===== src/rtl/sixty_four_bit_mul.sv =====
// sixty_four_bit_mul: unsigned WIDTH x WIDTH -> 2*WIDTH iterative shift-and-add multiplier.
// One multiplier bit per clock with a start/busy/done handshake. Rev 1.0.
`default_nettype none

module sixty_four_bit_mul #(
  parameter int WIDTH = 32
) (
  input  logic                 clk,
  input  logic                 rst_n,
  input  logic                 start,
  input  logic [WIDTH-1:0]     A,
  input  logic [WIDTH-1:0]     B,
  output logic                 busy,
  output logic                 done,
  output logic [2*WIDTH-1:0]   product
);

  localparam int CNT_W = (WIDTH > 1) ? $clog2(WIDTH) : 1;
  localparam logic [CNT_W-1:0] LAST_CNT = CNT_W'(WIDTH - 1);

  typedef enum logic [0:0] {
    IDLE = 1'b0,
    RUN  = 1'b1
  } state_t;

  state_t state, state_next;

  logic [2*WIDTH-1:0] mcand;
  logic [WIDTH-1:0]   mplier;
  logic [2*WIDTH-1:0] acc;
  logic [2*WIDTH-1:0] acc_sum;
  logic [CNT_W-1:0]   count;
  logic               load;
  logic               step;
  logic               last;

  always_ff @(posedge clk) begin
    if (!rst_n) begin
      state <= IDLE;
    end else begin
      state <= state_next;
    end
  end

  always_comb begin
    state_next = state;
    load       = 1'b0;
    step       = 1'b0;
    last       = 1'b0;
    case (state)
      IDLE: begin
        if (start) begin
          load       = 1'b1;
          state_next = RUN;
        end
      end
      RUN: begin
        step = 1'b1;
        if (count == LAST_CNT) begin
          last       = 1'b1;
          state_next = IDLE;
        end
      end
      default: state_next = IDLE;
    endcase
  end

  assign busy = (state == RUN);

  // mcand is kept pre-shifted by count, so each step adds it directly.
  assign acc_sum = acc + (mplier[0] ? mcand : {(2*WIDTH){1'b0}});

  always_ff @(posedge clk) begin
    if (!rst_n) begin
      mcand   <= '0;
      mplier  <= '0;
      acc     <= '0;
      count   <= '0;
      product <= '0;
      done    <= 1'b0;
    end else begin
      done <= last;
      if (load) begin
        mcand  <= {{WIDTH{1'b0}}, A};
        mplier <= B;
        acc    <= '0;
        count  <= '0;
      end else if (step) begin
        acc    <= acc_sum;
        mcand  <= mcand << 1;
        mplier <= mplier >> 1;
        count  <= count + CNT_W'(1);
      end
      if (last) begin
        product <= acc_sum;
      end
    end
  end

endmodule

`default_nettype wire


===== config.mk =====
export PLATFORM = ihp-sg13g2
export DESIGN_NAME = sixty_four_bit_mul
export DESIGN_NICKNAME = d
export VERILOG_FILES = /design/src/rtl/sixty_four_bit_mul.sv
export SDC_FILE = /design/constraint.sdc
export NUM_CORES = 1
export LEC_CHECK = 0
export BUFFER_PORTS_ARGS = -buffer_cell sg13g2_buf_2
export CORE_MARGIN = 20
export CORE_UTILIZATION = 56
export DETAILED_ROUTE_END_ITERATION = 6
export GPL_TIMING_DRIVEN = 0
export PLACE_DENSITY = 0.84
export SYNTH_ARGS = -nofsm -noshare
export SYNTH_HDL_FRONTEND = slang
export SYNTH_SLANG_ARGS = --single-unit

===== constraint.sdc =====
create_clock -name clk -period 2.35 [get_ports clk]
set_input_delay 0.235 -clock clk [delete_from_list [all_inputs] [get_ports clk]]
set_output_delay 0.235 -clock clk [all_outputs]
set_load 0.05 [all_outputs]

==> summary.txt, run 1 <==
Synth
  • Mapped Area: around 0.032 mm2
  • Main flop type after synthesis: dfrbpq_1
  • Dominant cells by area after synthesis: dfrbpq_1, nand2_1, a21oi_1
  • Yosys warns: 1
  • Cell count after synthesis: between 2000 and 2500
  • Post-synthesis cell type count: 35
  • Yosys top cell by area: dfrbpq_1
  • Seq/Total Area, Yosys: 0.3545
  • Mean Syn Cell Area: 13.23 um2
  • Synth top area share: 0.3545
  • Synthesis-stage register bit count: 231

Worst setup path
  • Critical Path Sink: acc[51]
  • Register-to-Register Path Depth: 23
  • Reg-to-Reg End: acc[51]
  • Critical Path AT: 3510 ps
  • Max stage delay cell, worst path: mux2_2
  • RR Startpoint: mplier[0]
  • Req. time, crit path: ~2500 ps
  • Crit end category: flip-flop
  • Crit-path max cell delay: 250 ps
  • Crit path launch: mplier[0]
  • Crit-path most repeated cell: buf_16
  • R2r setup slk: -1000 ps
  • Crit path depth: 23
  • Critical path buffers and inverters: 10
  • CP delay by family, top: buffers and inverters
  • Worst path cell trace: buf_16 > buf_16 > buf_16 > buf_16 > buf_2 > buf_16 > nand2_2 > a221oi_1 > a21o_1 > a221oi_1 > buf_2 > nor4_2 > o21ai_1 > buf_2 > a22oi_1 > buf_2 > nand4_1 > and4_1 > a221oi_1 > mux2_2 > buf_1 > nand3_1 > nand3_1
  • CP Launch Type: flip-flop
  • Crit-path max FO: 7
  • Critical path class: reg2reg

Route
  • Avg WL per Cell: 38.33 um
  • WL Metal2: around 45 mm
  • Vias post-DR: between 20000 and 25000
  • Detail Route Metal3 WL: 44.99 mm
  • Remaining DRCs: 0
  • Initial DRC count: 3537
  • DRT Pass-1 Iters: 5
  • Metal4 routed WL: 28.28 mm
  • WL final: between 100 and 150 mm
  • DR vias/cell: 7.321
  • DRT antenna net count: 0

GRT
  • Pin count of the biggest net entering global routing: 9
  • Vias in the first global route: 19850
  • Global Route Usage Sum: 0.1815
  • Congestion Overflow GR: 0
  • Antenna violations before repair: 0
  • First-pass GRT wire length: 158.0 mm

Layout
  • Post-layout nets: 3246
  • Final core utilization: 0.7560
  • Share of cells above drive strength 1: 0.1767
  • # diodes: 0
  • Syn-to-layout area delta: 32.39%

Outcome
  • Status: finished, violations left
  • Failing checks: setup timing

Placement
  • Gp weighted congestion: roughly 0.53
  • Detailed placement HPWL: between 70 and 80 mm
  • Port Buf Inserts: 130

Floorplan
  • Die W: ~280 um
  • Core Area: 0.05591 mm2
  • Num tapcells: 0
  • Die Area: ~0.08 mm2
  • DIE HEIGHT: 278.8 um
  • Row count: 62
  • Num ports: 133
  • Initial Util: 0.5710

STA
  • Fmax: 298.5 MHz
  • Final hold viol count: 0
  • Period utilisation layout: 1.425
  • Slew Limit Fails: 0
  • Unrepaired setup endpoints after global routing: yes
  • Final setup vio count: between 100 and 150
  • Worst Skew: 13.76 ps
  • WHS: 122.3 ps
  • Least-Margin Pin Slew: around 510 ps
  • Setup Total Neg Slack: -58540 ps
  • Final worst setup slack: -999.7 ps
  • Max_slew headroom: 0.7948
  • Max-fanout violation count: 0
  • Crit path time final: between 3000 and 4000 ps

CTS
  • Root Driver: buf_8
  • CTS tree: done
  • H-Tree Depth: 3
  • Worst-path clk slew: 30 ps
  • Clock Path Buffers: 3
  • Clock Latency Late Sink: 310 ps
  • TritonCTS buffer count: 38
  • Num Clock Sinks: about 230

Power and ir drop
  • Cell area power density: 241.4 mW/mm2
  • Peak supply drop: 0.008407 V
  • Leakage power: 1240 nW

Min path
  • HP Class: in2reg

Flow run
  • Max Cap Viol: 0
state kept, by name, indices dropped and copies added (netlist names):
| signal | cells |
|---|---|
| acc | 64 |
| mcand | 64 |
| product | 64 |
| mplier | 32 |
| count | 5 |
| busy | 1 |
| done | 1 |
synthesized netlist by cell type, types with 24 or more instances:
master,number
xnor2_1,88
or2_1,36
o21ai_1,203
buf_4,27
a21oi_1,237
a22oi_1,68
and2_1,75
nor2_1,262
buf_1,197
a21o_1,28
nor3_1,42
xor2_1,70
nand4_1,31
a221oi_1,24
nand2_1,348
mux2_1,54
inv_1,66
nand3_1,103
nor2b_1,72
dfrbpq_1,231
buf_2,51
layout make-up:
class	instances	area (um2)
repair buffers	511	5920
multi-input cells	1826	18250
tie cells	231	1677
flip-flops and latches	231	11320
plain buffers	274	3072
clock inverters	1	5.443
fillers	2135	13640
clock buffers	41	1664
inverters	66	362.9
report_power, final:
part / switching, mW / internal [mW]
clock: 1.34 / 2.26
combinational: 0.691 / 0.471
sequential: 0.0280 / 5.42
total: 2.05 / 8.15
routing by layer:
metal,part of all wire,up-vias,global-route usage
Metal5,0.029,-,0.005375
Metal4,0.23,513,0.08813
Metal3,0.37,3033,0.2547
Metal2,0.37,10210,0.4021
Metal1,-,9537,-
cells by family after synthesis:
| group | count (synthesis) | share of synthesized area |
|---|---|---|
| other | 1 | 0.0002273 |
| and+or+nand+nor | 1051 | 0.2746 |
| AOI/OAI and AO/OA | 563 | 0.1716 |
| buffers and inverters | 356 | 0.09662 |
| DFF | 231 | 0.3545 |
| muxes | 54 | 0.03069 |
| xor gates and xnor gates | 158 | 0.07184 |
worst min-delay path by stage:
stage             endpoint         from  depth (start not counted)  slack (ps)
5_1_grt           mcand[0]         A[0]                          3          90
6_report          mcand[0]         A[0]                          3         120
2_1_floorplan   mplier[31]   mplier[31]                          2         270
4_1_cts         mplier[31]        B[31]                          3         100
3_5_place_dp   product[50]  product[50]                          2         290
3_3_place_gp   product[50]  product[50]                          2         280
worst min-delay path: cells and delay by family:
family / cells / cell delay [ps]
buffers and inverters: 1 / 60
AO/OA/AOI/OAI: 1 / 60
AND/OR/NAND/NOR: 1 / 40
repair_timing:
| action | 4_1_cts | 5_1_grt |
|---|---|---|
| setup buffers | 150 | 80 |
| gates resized for setup | 277 | 147 |
| hold buffers | 0 | 0 |
| endpoints found under the hold margin | 0 | 0 |
| endpoints found under the setup margin | 127 | 121 |
| pin swaps | 134 | 143 |
cell usage in the layout (no fill, tap or decap), drive strengths merged:
master and instances:
buf 826, nand2 348, nor2 263, a21oi 240, tiehi 231, dfrbpq 231, o21ai 203, nand3 103
xnor2 88, and2 75, nor2b 72, xor2 70, a22oi 68, inv 67, mux2 54, nor3 44
or2 36, nand4 31, a21o 28, a221oi 24, nand2b 17, and3 15, and4 13, or3 12
nor4 9, nand3b 7, or4 6
metrics by stage:
stage	total power, mW	std cells	setup slack (ps)	area (um2)
after floorplan	5.932	2644	34.29	33600
after global placement	6.166	2774	-685.7	34770
after detailed placement	6.274	2963	-3673	36150
after CTS	9.949	3138	-516.9	41170
after global routing	10.33	3181	-1035	42270
final	10.20	3181	-999.7	42270
Power figures use the tool's default switching activity.
==> run 2: changes to the inputs <==
--- a/config.mk
+++ b/config.mk
@@ -6,6 +6,7 @@
 export NUM_CORES = 1
 export LEC_CHECK = 0
 export BUFFER_PORTS_ARGS = -buffer_cell sg13g2_buf_2
+export CORE_ASPECT_RATIO = 0.7
 export CORE_MARGIN = 20
 export CORE_UTILIZATION = 56
 export DETAILED_ROUTE_END_ITERATION = 6
==> run 2 against run 1 <==
  * The flow still finishes with violations (setup timing)
  * First-iteration DRC count is 13% lower
  * Global-route usage is 0.47 points lower
  * Maximum frequency is 3.3% higher
  * Power is 2.8% higher
  * Combinational power hardly changed
  * Sequential power hardly changed
  * Die area is 0.39% higher
  * Final cell count is 0.22% lower
  * Non-clock buffer count is 7 lower
  * Clock skew is 2.2 ps lower
  * Critical path type unchanged
  * Largest power group unchanged
==> summary.txt, run 2 (synthesis gave the netlist of run 1 again) <==
CTS
  • TritonCTS buffer count: 38
  • Hold buffers post-CTS: 0
  • Num Clock Sinks: about 230
  • CTS tree: done
  • Clock Latency Late Sink: ~270 ps
  • H-Tree Depth: 3
  • Root Driver: buf_16
  • Worst-path clk slew: 30 ps
  • Clock Path Buffers: 3

Route
  • DR vias/cell: 7.175
  • DRT Pass-1 Iters: 5
  • Metal4 routed WL: 22.50 mm
  • WL Metal2: 44.45 mm
  • Detail Route Metal3 WL: 46.88 mm
  • Remaining DRCs: 0
  • Initial DRC count: 3062
  • WL final: 118.7 mm
  • Vias post-DR: 22770
  • Avg WL per Cell: 37.40 um
  • DRT antenna net count: 0

Power and ir drop
  • Leakage power: 1241 nW
  • Switching share of power: 0.1972
  • Peak supply drop: 0.01048 V
  • Internal: 8.420 mW
  • Sequential power share: 0.519
  • Cell area power density: 249.0 mW/mm2
  • NetSw: 2.069 mW
  • Combinational Power Share: 0.109
  • Clock group share of total power: 0.372

Min path
  • HP Class: in2reg

Worst setup path
  • Crit-path most repeated cell: buf_1
  • Max stage delay cell, worst path: a221oi_1
  • Critical Path AT: 3380 ps
  • Req. time, crit path: 2490 ps
  • CP Launch Type: flip-flop
  • Crit-path max cell delay: 210 ps
  • Critical path class: reg2reg
  • Crit end category: flip-flop
  • Crit-path max FO: 6

Placement
  • DP Cell Count: between 2000 and 3000
  • Gp weighted congestion: 0.5465
  • Detailed placement HPWL: 78.16 mm
  • Port Buf Inserts: 130

STA
  • Max-fanout violation count: 0
  • Final setup vio count: between 100 and 150
  • Unrepaired setup endpoints after global routing: yes
  • Final hold viol count: 0
  • Final worst setup slack: -891.4 ps
  • Least-Margin Pin Slew: 491.0 ps
  • Crit path time final: 3241 ps
  • Max_slew headroom: 0.8042
  • Period utilisation layout: 1.379
  • Fmax: 308.5 MHz
  • Worst Skew: 11.57 ps
  • Slew Limit Fails: 0

Layout
  • Register area: 0.01132 mm2
  • Commonest non-fill, non-tap cells in the layout: buf_1, nand2_1, tiehi
  • Commonest non-fill, non-tap cell in the layout: buf_1
  • Largest regs: acc (64), mcand (64), product (64)
  • Final core utilization: 0.7517
  • Post-layout nets: 3239
  • Syn-to-layout area delta: 31.96%
  • Share of cells above drive strength 1: 0.1686
  • Area of the multi-input gates: 0.01818 mm2
  • # diodes: 0
  • Number of cells in the finished layout apart from fillers: around 3200
  • Fillers: around 2200

GRT
  • Congestion Overflow GR: 0
  • Global Route Usage Sum: 0.1768
  • First-pass GRT wire length: 157.0 mm
  • Antenna violations before repair: 0
  • Vias in the first global route: 19820
  • Pin count of the biggest net entering global routing: 9

Floorplan
  • Die Area: 0.07802 mm2
  • Num ports: around 130
  • Core Area: 0.05604 mm2
  • Num tapcells: 0
  • DIE HEIGHT: roughly 240 um
  • Die W: 325.4 um
  • Initial Util: 0.5697
  • Row count: between 50 and 60

Outcome
  • Status: finished, violations left
  • Failing checks: setup timing

Flow run
  • Max Cap Viol: 0
-- run 2: cell count changes in the layout (fill, tap and decap cells not counted), moves of 2 or more --
cell     before  now
a21oi_2      54   49
nor2b_2       3    0
nand2_1     306  313
and2_2        4    1
buf_2       235  229
buf_8        36   31
nand2_2      42   35
a21oi_1     186  191
buf_1       435  438
nor2b_1      69   72
buf_16       90   92
and2_1       71   74
-- run 2: layout make-up --
cell class / count / share of cell area
Multi-Input combinational cell: 1826 / 0.4316
Sequential cell: 231 / 0.2687
Timing Repair Buffer: 495 / 0.1309
Buffer: 283 / 0.07610
Clock buffer: 41 / 0.04414
Tie cell: 231 / 0.03979
Inverter: 66 / 0.008657
Clock inverter: 1 / 0.0001292
-- run 2: critical path, delay by kind of cell, from the launching register on --
kind,cells,cell delay [ps]
xor gates and xnor gates,2,310
and+or+nand+nor,5,380
DFF,1,190
buffers and inverters,21,1560
AOI/OAI and AO/OA,5,680
-- run 2: worst paths after layout --
check | startpoint | to | slack (ps) | cells after the start
setup / recovery | mplier[0] | acc[9] | -890 | 33
hold reg to reg | product[17] | product[17] | 300 | 2
setup reg to reg | mplier[0] | acc[9] | -890 | 33
hold / removal | A[0] | mcand[0] | 180 | 3
-- run 2: power by group through the flow --
stage | clock, mW | combinational, mW | sequential (mW)
floorplan | 0 | 0.453 | 5.48
global placement | 0 | 0.686 | 5.48
detailed placement | 0 | 0.790 | 5.49
CTS | 3.83 | 0.976 | 5.44
global route | 4.00 | 1.17 | 5.45
finish | 3.90 | 1.14 | 5.44
-- run 2: stage by stage --
stage	TNS (ps)	worst slack, ps	total power, mW	hold slack, ps	area, um2
2_1_floorplan	0	34.29	5.932	273.7	33600
3_3_place_gp	-42400	-828.2	6.169	283.1	34770
3_5_place_dp	-325820	-3484	6.275	288.5	36150
4_1_cts	-27030	-550.6	10.25	137.3	40950
5_1_grt	-66990	-931.6	10.62	166.4	42130
6_report	-60000	-891.4	10.49	177.1	42130
-- run 2: layer usage --
layer   vias up  part of all wire  track usage
Metal1     9513                 -            -
Metal4      455              0.19      0.04512
Metal2    10040              0.37       0.3920
Metal3     2768              0.39       0.2728
Metal5        -             0.041      0.01322
-- run 2: timing repair --
item / CTS / global route
setup buffers: 126 / 73
setup endpoints to repair: 127 / 125
resized for setup: 243 / 145
pin swaps: 119 / 130
==> run 3: changes to the inputs <==
--- a/config.mk
+++ b/config.mk
@@ -6,7 +6,7 @@
 export NUM_CORES = 1
 export LEC_CHECK = 0
 export BUFFER_PORTS_ARGS = -buffer_cell sg13g2_buf_2
-export CORE_ASPECT_RATIO = 0.7
+export CORE_ASPECT_RATIO = 1.5
 export CORE_MARGIN = 20
 export CORE_UTILIZATION = 56
 export DETAILED_ROUTE_END_ITERATION = 6
==> run 3 against run 2 <==
  * The run still ends with setup timing unresolved
  * Final cell count fell by 1.4%
  * Final area fell by 2.3%
  * Routed wire length is 8.3% lower
  * Clock-buffer cell count stayed put
  * Clock skew hardly changed
  * Die area up 0.11%
  * Power decreased by 1.0%
  * Via count fell by 4.9%
  * Flip-flop and latch count did not move
  * Worst setup slack better by 120 ps
  * Critical endpoint is now acc[51]
  * Largest power group unchanged
==> summary.txt, run 3 (synthesis gave the netlist of run 1 again) <==
STA
  • Fmax: 320.1 MHz
  • Slew Limit Fails: 0
  • Final hold viol count: 0
  • Least-Margin Pin Slew: 427.8 ps
  • Final worst setup slack: -774.4 ps
  • Max_slew headroom: 0.8294
  • WHS: 159.6 ps
  • Max-fanout violation count: 0
  • Setup Total Neg Slack: -46670 ps
  • Unrepaired setup endpoints after global routing: yes
  • Worst Skew: 11.55 ps
  • Crit path time final: 3124 ps
  • Period utilisation layout: 1.330
  • Final setup vio count: between 100 and 150

Power and ir drop
  • Peak supply drop: around 0.0068 V
  • Cell area power density: ~250 mW/mm2
  • Leakage power: 1249 nW
  • Total Power: 10.38 mW

GRT
  • Pin count of the biggest net entering global routing: 9
  • Vias in the first global route: 19250
  • Antenna violations before repair: 0
  • Congestion Overflow GR: 0
  • Global Route Usage Sum: 0.1707
  • First-pass GRT wire length: around 150 mm

Placement
  • DP Area: about 0.036 mm2
  • Port Buf Inserts: 130
  • Gp weighted congestion: 0.5105
  • Setup WS pre-CTS: -3723 ps
  • DP Cell Count: 2963
  • Detailed placement HPWL: 75.77 mm

Route
  • Remaining DRCs: 0
  • Vias post-DR: 21660
  • Initial DRC count: 2974
  • DRT Pass-1 Iters: 6
  • Avg WL per Cell: around 35 um
  • DRT antenna net count: 0
  • DR vias/cell: 6.918
  • WL final: around 110 mm

Layout
  • Share of cells above drive strength 1: 0.1466
  • Post-layout nets: 3196
  • Fillers: 2368
  • Area of the multi-input gates: 0.01799 mm2
  • Syn-to-layout area delta: 28.93%
  • Number of cells in the finished layout apart from fillers: 3131
  • Register area: 0.01132 mm2
  • Commonest non-fill, non-tap cells in the layout: buf_1, nand2_1, nor2_1
  • Final core utilization: 0.7371
  • # diodes: 0
  • Largest regs: acc (64), mcand (64), product (64)
  • Cell area after layout: 0.04116 mm2
  • Commonest non-fill, non-tap cell in the layout: buf_1

Worst setup path
  • Crit-path max FO: 7
  • Critical path class: reg2reg
  • CP Launch Type: flip-flop
  • R2r setup slk: -770 ps
  • Req. time, crit path: approximately 2500 ps
  • Critical Path AT: about 3300 ps
  • Crit end category: flip-flop

Outcome
  • Status: finished, violations left
  • Failing checks: setup timing

CTS
  • TritonCTS buffer count: 38
  • Worst-path clk slew: 30 ps
  • Num Clock Sinks: 231
  • H-Tree Depth: 3
  • CTS tree: done
  • Clock Latency Late Sink: 270 ps
  • Hold buffers post-CTS: 0
  • Clock Path Buffers: 3
  • Root Driver: buf_16

Floorplan
  • DIE HEIGHT: approximately 330 um
  • Initial Util: 0.5717
  • Row count: 76
  • Num ports: 133
  • Core Area: 0.05585 mm2
  • Die W: 235.0 um
  • Num tapcells: 0
  • Die Area: 0.07811 mm2

Min path
  • HP Class: in2reg

Flow run
  • Max Cap Viol: 0
==> run 3: cell count changes in the layout (fill, tap and decap cells not counted), moves of 9 or more <==
cell,delta
buf_2,-11
nor2_1,+21
a21oi_1,+17
buf_16,-9
buf_1,-16
a21oi_2,-17
nor2_2,-21
==> run 3: layer usage <==
layer | track usage | vias up | routed length [um]
Metal5 | 0.0003115 | - | 1141
Metal4 | 0.09390 | 261 | 25920
Metal3 | 0.2074 | 2365 | 36220
Metal2 | 0.4124 | 9600 | 45520
Metal1 | - | 9433 | -
==> run 3: cell type report <==
cell class / count / share of cell area
Multi-Input combinational cell: 1826 / 0.4370
Sequential cell: 231 / 0.2750
Timing Repair Buffer: 450 / 0.1140
Buffer: 285 / 0.07912
Clock buffer: 41 / 0.04518
Tie cell: 231 / 0.04073
Inverter: 66 / 0.008860
Clock inverter: 1 / 0.0001322
==> run 3: worst paths after layout <==
kind	to	from	depth (start not counted)
setup / recovery	acc[51]	mplier[0]	22
hold / removal	mplier[31]	B[31]	3
setup reg to reg	acc[51]	mplier[0]	22
hold reg to reg	product[6]	product[6]	2
==> run 3: worst max-delay path, stage by stage (launching register included) <==
cell and delay [ps]:
dfrbpq_2 230, buf_16 100, buf_16 70, buf_16 70, buf_16 70, buf_16 70, buf_16 70, o21ai_1 80
a21o_1 170, a221oi_1 210, nand3_1 190, a221oi_1 250, buf_1 130, o21ai_1 110, buf_2 130, a22oi_1 90
buf_2 120, nand3_1 100, and4_1 130, a221oi_1 180, mux2_1 230, or4_1 180, nand3_1 40
==> run 3: what timing repair did <==
item	CTS	global route
resized for setup	199	98
pin swaps	103	94
setup buffers	136	51
endpoints found under the setup margin	127	124
==> run 3: where the power goes <==
part | internal [mW] | switching [mW]
combinational | 0.414 | 0.643
clock | 2.54 | 1.34
sequential | 5.42 | 0.0242
total | 8.38 | 2.00
